### config.mk
export PLATFORM = asap7
export DESIGN_NAME = rr_sel_arb_8
export DESIGN_NICKNAME = d
export VERILOG_FILES = /design/src/rtl/rr_sel_arb_8.sv
export SDC_FILE = /design/constraint.sdc
export NUM_CORES = 1
export LEC_CHECK = 0
export BUFFER_PORTS_ARGS = -buffer_cell BUFx4_ASAP7_75t_R
export CAP_MARGIN = 20
export CELL_PAD_IN_SITES_DETAIL_PLACEMENT = 2
export CELL_PAD_IN_SITES_GLOBAL_PLACEMENT = 2
export CORE_ASPECT_RATIO = 0.75
export CORE_UTILIZATION = 24
export CORNER = TC
export CTS_CLUSTER_DIAMETER = 25
export CTS_CLUSTER_SIZE = 25
export DETAILED_ROUTE_END_ITERATION = 8
export PLACE_DENSITY = 0.55
export SKIP_CTS_REPAIR_TIMING = 1
export SYNTH_ARGS = -nofsm -noshare
export SYNTH_HDL_FRONTEND = slang
export SYNTH_SLANG_ARGS = --single-unit
export TNS_END_PERCENT = 50
### constraint.sdc
# times in ps, capacitances in fF
create_clock -name clk -period 555 [get_ports clk]
set_input_delay 111 -clock clk [delete_from_list [all_inputs] [get_ports clk]]
set_output_delay 111 -clock clk [all_outputs]
set_load 3 [all_outputs]
### src/rtl/rr_sel_arb_8.sv
// Round-robin arbiter producing the registered 3-bit select for an 8-to-1 mux.
// One-hot grant pulses on each accepted transfer; priority rotates past the winner.
module rr_sel_arb_8 (
  input  logic       clk,
  input  logic       reset,
  input  logic [7:0] req,
  input  logic       out_rdy,
  output logic [2:0] sel,
  output logic       out_val,
  output logic [7:0] grant
);

  // Slot occupancy is the whole FSM; FULL is exactly out_val=1.
  typedef enum logic {EMPTY = 1'b0, FULL = 1'b1} state_e;

  state_e     state_q, state_d;
  logic [2:0] sel_q, sel_d;
  logic [2:0] ptr_q, ptr_d;
  logic [2:0] ptr_eff;
  logic [2:0] winner;
  logic [7:0] cand;
  logic       xfer;
  logic       load;
  logic       cand_any;

  // State register.
  always_ff @(posedge clk) begin
    // NOTE: sequential state uses non-blocking assignments so every register
    // samples pre-edge values regardless of statement order.
    if (reset) begin
      state_q <= EMPTY;
      sel_q   <= 3'd0;
      ptr_q   <= 3'd0;
    end else begin
      state_q <= state_d;
      sel_q   <= sel_d;
      ptr_q   <= ptr_d;
    end
  end

  // Handshake, rotating priority search and datapath next-state.
  always_comb begin
    // NOTE: every variable gets a default first so no path can infer a latch.
    xfer     = (state_q == FULL) && out_rdy && !reset;
    load     = (state_q == EMPTY) || out_rdy;
    ptr_eff  = xfer ? sel_q + 3'd1 : ptr_q;
    cand     = req & ~grant;
    cand_any = |cand;
    winner   = ptr_eff;
    // Scan from farthest to nearest so the closest set bit after ptr_eff wins.
    for (int i = 7; i >= 0; i--) begin
      if (cand[ptr_eff + 3'(i)]) winner = ptr_eff + 3'(i);
    end
    sel_d = (load && cand_any) ? winner : sel_q;
    ptr_d = ptr_eff;
  end

  // Next-state logic.
  always_comb begin
    state_d = state_q;
    case (state_q)
      EMPTY: if (cand_any) state_d = FULL;
      FULL:  if (out_rdy) state_d = cand_any ? FULL : EMPTY;
      default: state_d = EMPTY;
    endcase
  end

  // Outputs: select and valid straight from registers, grant from the live handshake.
  always_comb begin
    sel     = sel_q;
    out_val = (state_q == FULL);
    grant   = 8'h00;
    if (xfer) grant[sel_q] = 1'b1;
  end

endmodule

### asap7_excerpts/config.mk
# From asap7/config.mk (excerpt)
# The design's config.mk overrides what is set with ?=.
export DONT_USE_CELLS          = *x1p*_ASAP7* *xp*_ASAP7*
export DONT_USE_CELLS          += SDF* ICG*
export IO_PLACER_H             ?= M4
export IO_PLACER_V             ?= M5
export PLACE_DENSITY ?= 0.60
export MIN_ROUTING_LAYER       ?= M2
export MIN_CLK_ROUTING_LAYER   ?= M4
export MAX_ROUTING_LAYER       ?= M7
### asap7_excerpts/tech.lef
# From asap7/lef/asap7_tech_1x_201209.lef (excerpt)
LAYER M1
  TYPE ROUTING ;
  DIRECTION VERTICAL ;
  PITCH 0.036 ;
  WIDTH 0.018 ;
END M1
LAYER M2
  TYPE ROUTING ;
  DIRECTION HORIZONTAL ;
  WIDTH 0.018 ;
  PITCH 0.045 0.036 ;
END M2
LAYER M3
  TYPE ROUTING ;
  DIRECTION VERTICAL ;
  PITCH 0.036 ;
  WIDTH 0.018 ;
END M3
LAYER M4
  TYPE ROUTING ;
  DIRECTION HORIZONTAL ;
  PITCH 0.048 ;
  WIDTH 0.024 ;
END M4
LAYER M5
  TYPE ROUTING ;
  DIRECTION VERTICAL ;
  PITCH 0.048 ;
  WIDTH 0.024 ;
END M5
LAYER M6
  TYPE ROUTING ;
  DIRECTION HORIZONTAL ;
  PITCH 0.064 ;
  WIDTH 0.032 ;
END M6
LAYER M7
  TYPE ROUTING ;
  DIRECTION VERTICAL ;
  PITCH 0.064 ;
  WIDTH 0.032 ;
  TYPE ROUTING ;
  DIRECTION VERTICAL ;
END M7
# From asap7/lef/asap7sc7p5t_28_R_1x_220121a.lef (excerpt)
SITE asap7sc7p5t
  CLASS CORE ;
  SIZE 0.054 BY 0.270 ;
END asap7sc7p5t
### asap7_excerpts/setRC.tcl
# From asap7/setRC.tcl (excerpt)
# kohm/um and fF/um, for estimates until the routed wires are extracted.
set_layer_rc -layer M2 -resistance 4.62311E-02 -capacitance 1.84542E-01
set_layer_rc -layer M3 -resistance 3.63251E-02 -capacitance 1.53955E-01
set_layer_rc -layer M4 -resistance 2.03083E-02 -capacitance 1.89434E-01
set_layer_rc -layer M5 -resistance 1.93005E-02 -capacitance 1.71593E-01
set_layer_rc -layer M6 -resistance 1.18619E-02 -capacitance 1.76146E-01
set_layer_rc -layer M7 -resistance 1.25311E-02 -capacitance 1.47030E-01
set_wire_rc -signal -resistance 3.23151E-02 -capacitance 1.73323E-01
set_wire_rc -clock -resistance 5.13971E-02 -capacitance 1.44549E-01
### asap7_excerpts/cells.lib
/* An excerpt, not the whole library; the values are those that the flow read. Cells: for some kinds
   of gate, the type with the most total area after synthesis of run 1. Some cells of the worst
   setup path after layout of run 1 are included. Some of that path's arcs have their delay table,
   with only the index points near the path's slews and loads. Of an arc's conditions, only those
   that set its delay on the path are kept. Units and nominal conditions, the same in each file, are
   given once. Everything else is left out. */
/* asap7/lib/NLDM/asap7sc7p5t_AO_RVT_TT_nldm_211120.lib.gz */
library (asap7sc7p5t_AO_RVT_TT_nldm_211120) {
  delay_model : table_lookup;
  capacitive_load_unit (1,ff);
  leakage_power_unit : "1pW";
  time_unit : "1ps";
  voltage_unit : "1V";
  nom_temperature : 25;
  nom_voltage : 0.7;
  operating_conditions (PVT_0P7V_25C) {
    process : 1;
    temperature : 25;
    voltage : 0.7;
  }
  lu_table_template (delay_template_7x7_x1) {
    variable_1 : input_net_transition;
    variable_2 : total_output_net_capacitance;
  }
  cell (AO221x1_ASAP7_75t_R) {
    area : 0.1458;
    pin (Y) {
      direction : output;
      function : "(A1 * A2) + (B1 * B2) + (C)";
      timing () {
        related_pin : "B2";
        timing_sense : positive_unate;
        timing_type : combinational;
        when : "(A1 * !A2 * B1 * !C)";
        cell_fall (delay_template_7x7_x1) {
          index_1 ("20, 40");
          index_2 ("1.44, 2.88");
          values ( \
            "35.1808, 41.1322", \
            "41.0643, 47.0071" \
          );
        }
      }
      timing () {
        related_pin : "C";
        timing_sense : positive_unate;
        timing_type : combinational;
        when : "(A1 * !A2 * B1 * !B2)";
        cell_fall (delay_template_7x7_x1) {
          index_1 ("5, 10, 20, 40");
          index_2 ("0.72, 1.44");
          values ( \
            "29.3357, 32.9187", \
            "30.5744, 34.1732", \
            "33.0316, 36.6469", \
            "37.7708, 41.3825" \
          );
        }
      }
    }
    pin (A1) {
      direction : input;
      capacitance : 0.47191;
    }
    pin (A2) {
      direction : input;
      capacitance : 0.437606;
    }
    pin (B1) {
      direction : input;
      capacitance : 0.517836;
    }
    pin (B2) {
      direction : input;
      capacitance : 0.484954;
    }
    pin (C) {
      direction : input;
      capacitance : 0.481658;
    }
  }
}
/* asap7/lib/NLDM/asap7sc7p5t_OA_RVT_TT_nldm_211120.lib.gz */
library (asap7sc7p5t_OA_RVT_TT_nldm_211120) {
  lu_table_template (delay_template_7x7_x1) {
    variable_1 : input_net_transition;
    variable_2 : total_output_net_capacitance;
  }
  cell (OA211x2_ASAP7_75t_R) {
    area : 0.11664;
    leakage_power () {
      value : 158.446;
    }
    pin (Y) {
      direction : output;
      function : "(A1 * B * C) + (A2 * B * C)";
      timing () {
        related_pin : "C";
        timing_sense : positive_unate;
        timing_type : combinational;
        when : "(A1 * A2 * B)";
        cell_fall (delay_template_7x7_x1) {
          index_1 ("10, 20, 40");
          index_2 ("1.44, 2.88");
          values ( \
            "38.6479, 42.7264", \
            "42.104, 46.1781", \
            "49.774, 53.8421" \
          );
        }
      }
    }
    pin (A1) {
      direction : input;
      capacitance : 0.488092;
    }
    pin (A2) {
      direction : input;
      capacitance : 0.516908;
    }
    pin (B) {
      direction : input;
      capacitance : 0.393812;
    }
    pin (C) {
      direction : input;
      capacitance : 0.404454;
    }
  }
}
/* asap7/lib/NLDM/asap7sc7p5t_SEQ_RVT_TT_nldm_220123.lib */
library (asap7sc7p5t_SEQ_RVT_TT_nldm_220123) {
  lu_table_template (delay_template_7x7) {
    variable_1 : input_net_transition;
    variable_2 : total_output_net_capacitance;
  }
  cell (DFFHQNx1_ASAP7_75t_R) {
    area : 0.2916;
    leakage_power () {
      value : 229.737;
    }
    pin (QN) {
      direction : output;
      function : "IQN";
      timing () {
        related_pin : "CLK";
        timing_sense : non_unate;
        timing_type : rising_edge;
        cell_fall (delay_template_7x7) {
          index_1 ("5, 10, 20, 40");
          index_2 ("5.76, 11.52, 23.04");
          values ( \
            "71.3712, 92.0028, 130.155", \
            "73.1098, 93.7363, 131.906", \
            "76.3841, 97.0178, 135.181", \
            "82.014, 102.663, 140.816" \
          );
        }
      }
    }
    pin (CLK) {
      direction : input;
      capacitance : 0.474736;
    }
    pin (D) {
      direction : input;
      capacitance : 0.558822;
    }
    ff (IQN,IQNN) {
      clocked_on : "CLK";
      next_state : "!D";
    }
  }
}
/* asap7/lib/NLDM/asap7sc7p5t_SIMPLE_RVT_TT_nldm_211120.lib.gz */
library (asap7sc7p5t_SIMPLE_RVT_TT_nldm_211120) {
  lu_table_template (delay_template_7x7_x1) {
    variable_1 : input_net_transition;
    variable_2 : total_output_net_capacitance;
  }
  cell (AND2x2_ASAP7_75t_R) {
    area : 0.08748;
    leakage_power () {
      value : 149.786;
    }
    pin (Y) {
      direction : output;
      function : "(A * B)";
    }
    pin (A) {
      direction : input;
      capacitance : 0.483326;
    }
    pin (B) {
      direction : input;
      capacitance : 0.526322;
    }
  }
  cell (OR2x2_ASAP7_75t_R) {
    area : 0.08748;
    pin (Y) {
      direction : output;
      function : "(A) + (B)";
      timing () {
        related_pin : "B";
        timing_sense : positive_unate;
        timing_type : combinational;
        cell_fall (delay_template_7x7_x1) {
          index_1 ("40, 80");
          index_2 ("1.44, 2.88");
          values ( \
            "33.2661, 36.7419", \
            "41.655, 45.286" \
          );
        }
      }
    }
    pin (A) {
      direction : input;
      capacitance : 0.506717;
    }
    pin (B) {
      direction : input;
      capacitance : 0.520764;
    }
  }
  cell (XNOR2x1_ASAP7_75t_R) {
    area : 0.17496;
    pin (Y) {
      direction : output;
      function : "(A * B) + (!A * !B)";
      timing () {
        related_pin : "B";
        timing_sense : negative_unate;
        timing_type : combinational;
        when : "!A";
        cell_rise (delay_template_7x7_x1) {
          index_1 ("10, 20, 40");
          index_2 ("0.72, 1.44, 2.88");
          values ( \
            "11.5028, 14.4283, 20.1253", \
            "13.9732, 17.0987, 22.7931", \
            "17.5456, 21.2578, 27.8276" \
          );
        }
      }
    }
    pin (A) {
      direction : input;
      capacitance : 1.51956;
    }
    pin (B) {
      direction : input;
      capacitance : 1.51635;
    }
  }
}
# [The excerpt's cells in the synthesized netlist of run 1]
[synth_cell_usage] cell="DFFHQNx1" count=7 total_area_um2=2.041
[synth_cell_usage] cell="OA211x2" count=11 total_area_um2=1.283
[synth_cell_usage] cell="AND2x2" count=13 total_area_um2=1.137
[synth_cell_usage] cell="AO221x1" count=6 total_area_um2=0.875
[synth_cell_usage] cell="XNOR2x1" count=2 total_area_um2=0.350
[synth_cell_usage] cell="OR2x2" count=3 total_area_um2=0.262
[synth_cell_usage] cell="other types (37)" count=154 total_area_um2=16.709
[synth_cell_usage] cell="total" count=196 total_area_um2=22.657

# [Cell delays on the worst setup path of the routed design of run 1]
# Extracted parasitics: loads include the wires, and delays are computed at the effective capacitance, not at the whole load.
[layout_launch] path_kind="register -> register" launch_clk_at_ps=46.4
[layout_arcs] cell="DFFHQNx1" pins="CLK -> QN" edges="rise -> fall" input_wire_delay_ps=0.0 input_slew_ps=13.1 fanout=8 load_fF=8.77 cell_delay_ps=83.7
[layout_arcs] cell="OR2x2" pins="B -> Y" edges="fall -> fall" input_wire_delay_ps=2.5 input_slew_ps=77.5 fanout=3 load_fF=1.82 cell_delay_ps=42.1
[layout_arcs] cell="OR3x1" pins="C -> Y" edges="fall -> fall" input_wire_delay_ps=0.1 input_slew_ps=14.7 fanout=12 load_fF=10.01 cell_delay_ps=63.3
[layout_arcs] cell="AO221x1" pins="B1 -> Y" edges="fall -> fall" input_wire_delay_ps=0.7 input_slew_ps=77.5 fanout=5 load_fF=3.73 cell_delay_ps=56.9
[layout_arcs] cell="AO221x1" pins="B2 -> Y" edges="fall -> fall" input_wire_delay_ps=0.1 input_slew_ps=34.3 fanout=2 load_fF=1.75 cell_delay_ps=40.6
[layout_arcs] cell="OA211x2" pins="B -> Y" edges="fall -> fall" input_wire_delay_ps=0.1 input_slew_ps=19.5 fanout=3 load_fF=2.42 cell_delay_ps=42.6
[layout_arcs] cell="AO221x1" pins="C -> Y" edges="fall -> fall" input_wire_delay_ps=0.1 input_slew_ps=18.9 fanout=1 load_fF=0.51 cell_delay_ps=31.7
[layout_arcs] cell="OA211x2" pins="C -> Y" edges="fall -> fall" input_wire_delay_ps=0.0 input_slew_ps=11.5 fanout=1 load_fF=1.57 cell_delay_ps=39.5
[layout_arcs] cell="XNOR2x1" pins="B -> Y" edges="fall -> rise" input_wire_delay_ps=0.1 input_slew_ps=15.8 fanout=1 load_fF=0.99 cell_delay_ps=14.1
[layout_arcs] cell="AO211x2" pins="A1 -> Y" edges="rise -> rise" input_wire_delay_ps=0.1 input_slew_ps=18.5 fanout=1 load_fF=0.87 cell_delay_ps=29.5
[layout_arcs] cell="AO21x2" pins="A1 -> Y" edges="rise -> rise" input_wire_delay_ps=0.1 input_slew_ps=10.7 fanout=1 load_fF=0.70 cell_delay_ps=19.7
[layout_path_end] arrival_ps=514.1 required_time_ps=591.8 setup_slack_ps=77.7

==> run summary, run 1 <==
Post-route DRC violation count: 0. Minimum hold slack: 97.4 ps. In the layout the commonest cells are 25 x BUFx4_ASAP7_75t_R, 15 x INVx1_ASAP7_75t_R, 13 x AND2x2_ASAP7_75t_R. STA classifies the critical path startpoint as a flop. The number of detailed-routing iterations run before antenna repair is 4.

The final net count was 227; the growth of design area from synthesis to finish was 16.5%. The most critical setup path has its endpoint at sel[1]. From bottom edge to top edge, the die measures 10.4 um. The clock network power share was 15.4%. After detailed routing, the average wire length per cell comes to 2.48 um. The number of pins exceeding their max-slew limit in the final report is 0, and the core area is 90.5 um^2.

The count of endpoints failing hold in the final timing report was 0; the detailed-routing wirelength on M2 was 364 um. Wires add up to 681 um. The tools report the gate count of the mapped netlist as 196. Setup repair after global routing left no endpoint under its margin. Total number of H-tree levels: 1. Cell internal power was estimated by the tool at 64.7 uW.

The filler cells instantiated in the layout total 505. In this run, flip-flops and latches consume 19.0% of the power. Power per standard cell area: 4370 nW/um^2. The worst register-to-register path begins at sel[0]. The logs give 1856 for the via count of the first global-routing pass and 69.5% for the headroom to the max-slew limit. I/O pin count: 23. TritonCTS built the clock tree. The clock passes through at most 2 buffers.

VDD sags by at most 1.53 mV. A synthesized cell averages 0.116 um^2. The clock net in this run drives a total of 7 sinks. The tools report the routed wire length on M3 as 274 um. The share of layout cells above drive strength 1 was 40.9%; the net switching power was 50.7 uW. The die is 13.2 um wide.

The proportion of register bits with asynchronous set or reset after synthesis is 0%, and the achievable clock frequency is 2100 MHz. The total M4 wirelength after detailed routing was 34 um. The global-route congestion overflow total was 0.

The min-delay analysis places its worst path in the category input port to flop. The endpoint of the worst register-to-register path is sel[1]. For this block, the via count after detailed routing is 2009. The share of the cycle needed by the critical path after routing was 86.0%. Once routing completed, OpenROAD measured the worst setup slack at 77.7 ps. The logs give 0 for the setup-violating endpoint count in the final report and 31.9 ps for the worst setup slack after placement.

The number of placement rows is 30. The run gives 514 ps as the critical path arrival. Capturing element type of the critical path: a flop. The most common library cell in the layout ignoring fill and taps is BUFx4_ASAP7_75t_R. The count of routing violations after the opening detailed-route iteration is 63. The portion of the post-synthesis area used by sequential elements came out at 9.01%. For the worst-skew pair, the clock arrives at the later sink with an insertion delay of 47 ps. The repair_antennas step left the layout with diodes totalling 0.

Max-cap violations in this run came to 0. The die area is 138 um^2, and the unique cell type count in the Yosys netlist is 43. Starting density of the core: 25.0%. CTS placed an instance of BUFx4_ASAP7_75t_R at the clock tree root.

The proportion of total power due to net switching came out at 43.9%. In this run, CTS created clock tree buffers numbering 3. The post-synthesis register bit count was 7; the critical path required time was 592 ps. The run finished with clean final reports. The number of buffers added on ports is 22. For the total number of yosys warnings, the log shows 1. The critical path starts at sel[0].

The clock skew after layout is 1.48 ps, and the highest fanout seen on the critical path is 12. The final critical path time including I/O delays and setup is 477 ps. The predominant post-synthesis flop cell is DFFHQNx1_ASAP7_75t_R. The slew at the pin closest to its max-slew limit is 97.5 ps. The minimum setup slack among reg-to-reg paths was 78 ps. Counting cells, the worst reg-to-reg path comes to 10.

Type of the worst setup path: flop to flop. Once detail routing completed, the nets flagged for antenna violations numbered 0. Clock-pin slew on the worst setup and hold paths: 13 ps. The detailed-placement wirelength estimate is 565 um, and the cell area after synthesis is 22.7 um^2. The number of nets handed over by synthesis was 207.

Per report_power, the combinational group accounts for 65.6% of the total. The first global-routing pass estimated 1040 um of wire. Entering global routing, the biggest net connects 14 pins. The summed negative setup slack over all endpoints is 0 ps, and the combined global-route utilization of all metal layers is 5.96%. The number of vias per cell works out to 7.31.

At the end of routability-driven placement, the weighted congestion stood at 0.548. The static leakage power is 0.0212 uW.
[logic make-up after synthesis]
logic type                count (synthesis)  synth area share (%)
and+or+nand+nor                          81                  34.3
AOI/OAI and AO/OA                        69                  41.3
buffers and inverters                    29                  8.11
xor gates and xnor gates                 10                  7.27
DFF                                       7                  9.01
[critical path: stages (launching register included)]
cell and delay [ps]:
DFFHQNx1_ASAP7_75t_R 84, OR2x2_ASAP7_75t_R 42, OR3x1_ASAP7_75t_R 63, AO221x1_ASAP7_75t_R 57
AO221x1_ASAP7_75t_R 41, OA211x2_ASAP7_75t_R 43, AO221x1_ASAP7_75t_R 32, OA211x2_ASAP7_75t_R 39
XNOR2x1_ASAP7_75t_R 14, AO211x2_ASAP7_75t_R 30, AO21x2_ASAP7_75t_R 20
[sequential cells by signal, indices dropped and copies added, names as in the netlist]
| register | flops |
|---|---|
| ptr_q | 3 |
| out_val | 1 |
| sel | 3 |
[synth_stat cells, types with 2 or more instances]
| cell type | number | area, um^2 |
|---|---|---|
| AO221x1_ASAP7_75t_R | 6 | 0.875 |
| AO32x1_ASAP7_75t_R | 2 | 0.233 |
| BUFx3_ASAP7_75t_R | 5 | 0.437 |
| AND3x1_ASAP7_75t_R | 10 | 0.875 |
| NOR3x1_ASAP7_75t_R | 3 | 0.481 |
| XOR2x2_ASAP7_75t_R | 2 | 0.321 |
| AND2x2_ASAP7_75t_R | 13 | 1.14 |
| DFFHQNx1_ASAP7_75t_R | 7 | 2.04 |
| AO22x1_ASAP7_75t_R | 3 | 0.394 |
| AOI221x1_ASAP7_75t_R | 3 | 0.612 |
| OA211x2_ASAP7_75t_R | 11 | 1.28 |
| NOR2x1_ASAP7_75t_R | 12 | 1.05 |
| XNOR2x2_ASAP7_75t_R | 5 | 0.802 |
| INVx2_ASAP7_75t_R | 2 | 0.117 |
| AO21x1_ASAP7_75t_R | 9 | 0.787 |
| OA21x2_ASAP7_75t_R | 7 | 0.714 |
| AOI21x1_ASAP7_75t_R | 6 | 0.700 |
| OAI21x1_ASAP7_75t_R | 6 | 0.700 |
| XNOR2x1_ASAP7_75t_R | 2 | 0.350 |
| AND4x1_ASAP7_75t_R | 6 | 0.612 |
| OR4x1_ASAP7_75t_R | 3 | 0.306 |
| INVx1_ASAP7_75t_R | 15 | 0.656 |
| NAND2x1_ASAP7_75t_R | 12 | 1.05 |
| AO211x2_ASAP7_75t_R | 2 | 0.467 |
| OA31x2_ASAP7_75t_R | 4 | 0.875 |
| OR3x1_ASAP7_75t_R | 10 | 0.875 |
| OR5x1_ASAP7_75t_R | 4 | 0.467 |
| AOI211x1_ASAP7_75t_R | 4 | 0.700 |
| BUFx2_ASAP7_75t_R | 5 | 0.365 |
| AO31x2_ASAP7_75t_R | 2 | 0.467 |
| OR2x2_ASAP7_75t_R | 3 | 0.262 |
[routing by layer]
| metal | part of all wire [%] | track usage, % |
|---|---|---|
| M3 | 40 | 9.60 |
| M6 | 0 | 0 |
| M2 | 53 | 17.0 |
| M4 | 5.0 | 1.69 |
| M7 | 0 | 0 |
| M5 | 1.0 | 0.757 |
[power by group through the flow]
stage	logic, uW	clock network [uW]	registers, uW
final	75.8	17.7	21.9
after global routing	79.6	18.6	22.1
after CTS	76.0	18.0	21.8
after detailed placement	75.8	0	22.2
after global placement	76.2	0	22.2
after floorplan	67.5	0	18.7
[final cells by class]
| type | instances | area, um^2 | area share, % |
|---|---|---|---|
| multi-input combinational | 160 | 18.8 | 71.1 |
| timing repair buffer | 27 | 2.68 | 10.2 |
| sequential | 7 | 2.04 | 7.73 |
| tap | 60 | 1.75 | 6.63 |
| inverter | 17 | 0.773 | 2.93 |
| clock buffer | 4 | 0.379 | 1.44 |
[how the worst min path moves through the flow]
stage / start / endpoint / cells past startpoint
final: reset / ptr_q[2] / 2
after global routing: reset / ptr_q[2] / 2
after CTS: reset / ptr_q[2] / 2
after detailed placement: ptr_q[2] / ptr_q[2] / 2
after global placement: ptr_q[1] / ptr_q[1] / 3
after floorplan: ptr_q[1] / ptr_q[1] / 3
[stage by stage]
| step | power [uW] | instances | utilization, % | cell area [um^2] |
|---|---|---|---|---|
| after floorplan | 86.2 | 196 | - | 22.7 |
| after global placement | 98.4 | 271 | 28.7 | 26.0 |
| after detailed placement | 98.0 | 271 | 28.7 | 26.0 |
| after CTS | 116 | 275 | 29.2 | 26.4 |
| after global routing | 120 | 275 | 29.2 | 26.4 |
| final | 115 | 275 | 29.2 | 26.4 |
Power figures use the tool's default switching activity.
==> run 2: changes to the inputs <==
ABC_AREA = 1   (was default)
CTS_BUF_LIST = BUFx4_ASAP7_75t_R BUFx8_ASAP7_75t_R   (was default)
PLACE_DENSITY = 0.59   (was 0.55)
clock period = 389 ps   (was 555 ps; I/O delays follow)
==> run 2 against run 1 <==
Setup slack worse by 73 ps. First-iteration DRC count is 78% lower. Count of clock-buffer cells in the layout unchanged. Sequential cell count stayed put. Clock power rose by 50%. Critical path type unchanged. Largest power group unchanged.
==> run summary, run 2 <==
The number of vias in the routed layout is 1902 (-5.3%), and the highest fanout seen on the critical path is 7 (-5). The clock network power share is 10.7% (-4.7 points). The run gives 923 um (-11%) as the first-pass GRT wire length.

The critical path required time was 423 ps (-169 ps). The run gives 1 (unchanged) as the total number of H-tree levels. The number of buffers added on ports was 22 (unchanged); the clock-pin slew on the worst setup and hold paths was 13 ps (about the same).

The tools report the combined global-route utilization of all metal layers as 5.34% (-0.62 points). The critical path in this run is classified as flop to flop. The growth of design area from synthesis to finish works out to 45.0%. The post-synthesis register bit count came out at 7 (unchanged). The run gives 77.7% (+12 points) as the part of the power in combinational logic.

Ranked by instance count, the synthesized netlist is headed by 41 x NAND2x1_ASAP7_75t_R, 24 x AOI21x1_ASAP7_75t_R, 20 x INVx1_ASAP7_75t_R. Standard cell with the maximum stage delay on the critical path: DFFHQNx2_ASAP7_75t_R. The proportion of register bits with asynchronous set or reset after synthesis was 0% (unchanged); the net count after synthesis was 218 (+5.3%). The tools report the static leakage power as 0.0320 uW (+52%). The tools report the TritonCTS buffer count as 3 (unchanged). The run gives 111 uW (+120%) as the net switching power. The run gives 0 (unchanged) as the number of maximum-capacitance constraint violations.

For the portion of the post-synthesis area used by sequential elements, the log shows 9.26% (+0.25 points). In the layout the commonest cells are 52 x BUFx3_ASAP7_75t_R, 35 x NAND2x1_ASAP7_75t_R, 26 x BUFx4_ASAP7_75t_R. The setup-violating endpoint count in the final report was 0 (unchanged). Element type at the critical path start: a flop. The slew at the pin closest to its max-slew limit works out to 59.4 ps (-38.2 ps). In the post-synthesis netlist, the biggest area contributors are NAND2x1_ASAP7_75t_R 16%, AOI21x1_ASAP7_75t_R 13%, OAI21x1_ASAP7_75t_R 9.5%, DFFHQNx1_ASAP7_75t_R 9.3%, AND2x2_ASAP7_75t_R 6.7%.

The cell type contributing the most total cell area after synthesis is NAND2x1_ASAP7_75t_R. Setup repair after global routing could not meet its margin everywhere. The tools report the critical path arrival as 418 ps (-96 ps).

The most common library cell in the layout ignoring fill and taps is BUFx3_ASAP7_75t_R. The worst stage delay on the critical path is 75 ps (-8 ps). Die area: 135 um^2 (-2.2%). For the worst vdd rail ir drop, the log shows 1.75 mV (+14%). The tools report the number of placement rows as 30 (unchanged). The headroom to the max-slew limit was 81.5% (+12 points); the global-route congestion overflow total was 0 (unchanged). The tools report the clock skew after layout as 1.13 ps (-0.349 ps).

Capturing element type of the critical path: a flop. The signal on the critical path passes through BUFx6f, OAI21x1, NAND2x2, BUFx6f, NAND2x1, NAND2x1, AO21x1, AND2x2, NOR2x2, INVx1, OAI21x1, NAND2x1, AO21x1, XOR2x1, AOI21x1. The antenna diode count was 0 (unchanged); the total number of yosys warnings was 1 (unchanged). The gate count of the mapped netlist was 207 (+5.6%); the height of the die was 10.3 um (-1.1%). The share of layout cells above drive strength 1 was 51.2% (+10 points). TritonCTS built the clock tree. The flow ran to the end, and the final reports show no timing, DRC or antenna violations. Fraction of the core area covered by cells at the end of the flow: 35.8% (+6.7 points).

For the total design power, the log shows 249 uW (+120%). The sum of buffers and inverters on the critical path works out to 3 (+3). The power per standard cell area is 7780 nW/um^2 (+78%), and the die width is 13.1 um (-1.2%). The proportion of total power due to net switching was 44.4% (+0.52 points); the cell area after synthesis was 22.0 um^2 (-2.7%).

The run gives 17 (+3) as the pin count of the biggest net entering global routing. The count of endpoints failing hold in the final timing report is 0 (unchanged). Final critical path time including I/O delays and setup: 384 ps (-93.3 ps). The via count of the first global-routing pass is 1832 (-1.3%). In this run the worst hold path is classified as input port to flop.

The sequential cell fraction of total power was 11.6% (-7.4 points); the detailed-placement wirelength estimate was 521 um (-7.8%). The average wire per cell in the routed design works out to 1.68 um (-32%). Clock insertion delay at the later pin of the skew report: 46 ps (about the same). Grouping stages by cell kind, the critical path spends the most delay in compound AO/OA/AOI/OAI gates.

The logs give 586 um (-14%) for the routed wire length and 2 (unchanged) for the buffer depth of the longest clock path. The run gives 138 uW (+110%) as the internal power of the cells. Most common cell in the synthesized netlist: NAND2x1_ASAP7_75t_R.

The run gives 3 (-1) as the number of detailed-routing iterations run before antenna repair. The number of nets with antenna violations after detailed routing was 0 (unchanged); the share of the cycle needed by the critical path after routing was 98.7% (+13 points). Number of pins exceeding their max-slew limit in the final report: 0 (unchanged). The number of filler cells placed in the layout was 560 (+11%); the number of vias per cell was 5.45 (-25%).

The achievable clock frequency is 2600 MHz (+24%), and the unique cell type count in the Yosys netlist is 28 (-35%). The portion of synthesized cell area occupied by the leading cell type is 16.3% (+7.3 points). The last weighted congestion value of the routability-driven placer is 0.546 (-0.44%). For the final net count, the log shows 301 (+33%). The synthesized area per cell was 0.106 um^2 (-7.9%). The logs give 23 (unchanged) for the I/O pin count and 89.2 um^2 (-1.4%) for the core area. Clock tree synthesis selected as its root buffer the cell BUFx4_ASAP7_75t_R. The count of routing violations after the opening detailed-route iteration is 14 (-78%). The starting density of the core was 24.7% (-0.32 points).

The post-route DRC violation count is 0 (unchanged). The predominant post-synthesis flop cell is DFFHQNx1_ASAP7_75t_R. The most numerous cell type found on the critical path is NAND2x1_ASAP7_75t_R.

The CTS sink count was 7 (unchanged).
-- run 2: power by group through the flow --
stage               clock network, uW  registers (uW)  logic, uW
floorplan                           0            28.1        130
finish                           26.5            28.9        193
detailed placement                  0            29.1        187
global placement                    0            29.1        186
CTS                              26.9            28.5        187
global route                     28.1            29.1        204
-- run 2: cells by family after synthesis --
family                 after synthesis  share of synthesized area (%)
buffers and inverters               35                           11.4
XOR/XNOR                             9                           6.68
AND/OR/NAND/NOR                     95                           42.1
AO/OA/AOI/OAI                       61                           30.6
flip-flops                           7                           9.26
-- run 2: cell type report --
| type | count | area (um^2) | share of cell area [%] |
|---|---|---|---|
| inverter | 28 | 1.43 | 4.47 |
| clock buffer | 4 | 0.408 | 1.28 |
| tap | 60 | 1.75 | 5.47 |
| timing repair buffer | 84 | 8.22 | 25.7 |
| sequential | 7 | 2.07 | 6.48 |
| multi-input combinational | 166 | 18.1 | 56.6 |
-- run 2: metal layers --
layer | wire length [um] | vias up | global-route usage [%]
M3 | 239 | 39 | 8.64
M5 | 8 | 0 | 1.06
M7 | 0 | - | 0
M4 | 29 | 13 | 0.966
M1 | - | 822 | -
M6 | 0 | 0 | 0
M2 | 308 | 1028 | 15.5
-- run 2: worst reg2reg max path: cells and delay by family (launching register included) --
family | cells | stage delay [ps]
simple gates | 6 | 101
buf+inv | 3 | 68
flops | 1 | 75
compound gates | 5 | 102
xor+xnor | 1 | 27
-- run 2: stage by stage --
stage / area (um^2) / setup WS (ps) / instances / hold slack, ps / TNS (ps)
2_1_floorplan: 22.2 / -14.9 / 207 / 81.1 / -15.2
3_3_place_gp: 30.4 / -42.6 / 339 / 103 / -122
3_5_place_dp: 30.4 / -44.6 / 339 / 102 / -125
4_1_cts: 30.8 / -7.14 / 343 / 73.2 / -12.2
5_1_grt: 32.0 / -12.7 / 349 / 73.9 / -27.8
6_report: 32.0 / 4.98 / 349 / 73.9 / 0
-- run 2: worst paths after layout --
path            end  slack (ps)    start  cells after the start
max          sel[0]           5  out_val                     15
max reg2reg  sel[0]           5  out_val                     15
min reg2reg  sel[0]         101   sel[0]                      3
min          sel[0]          74    reset                      3
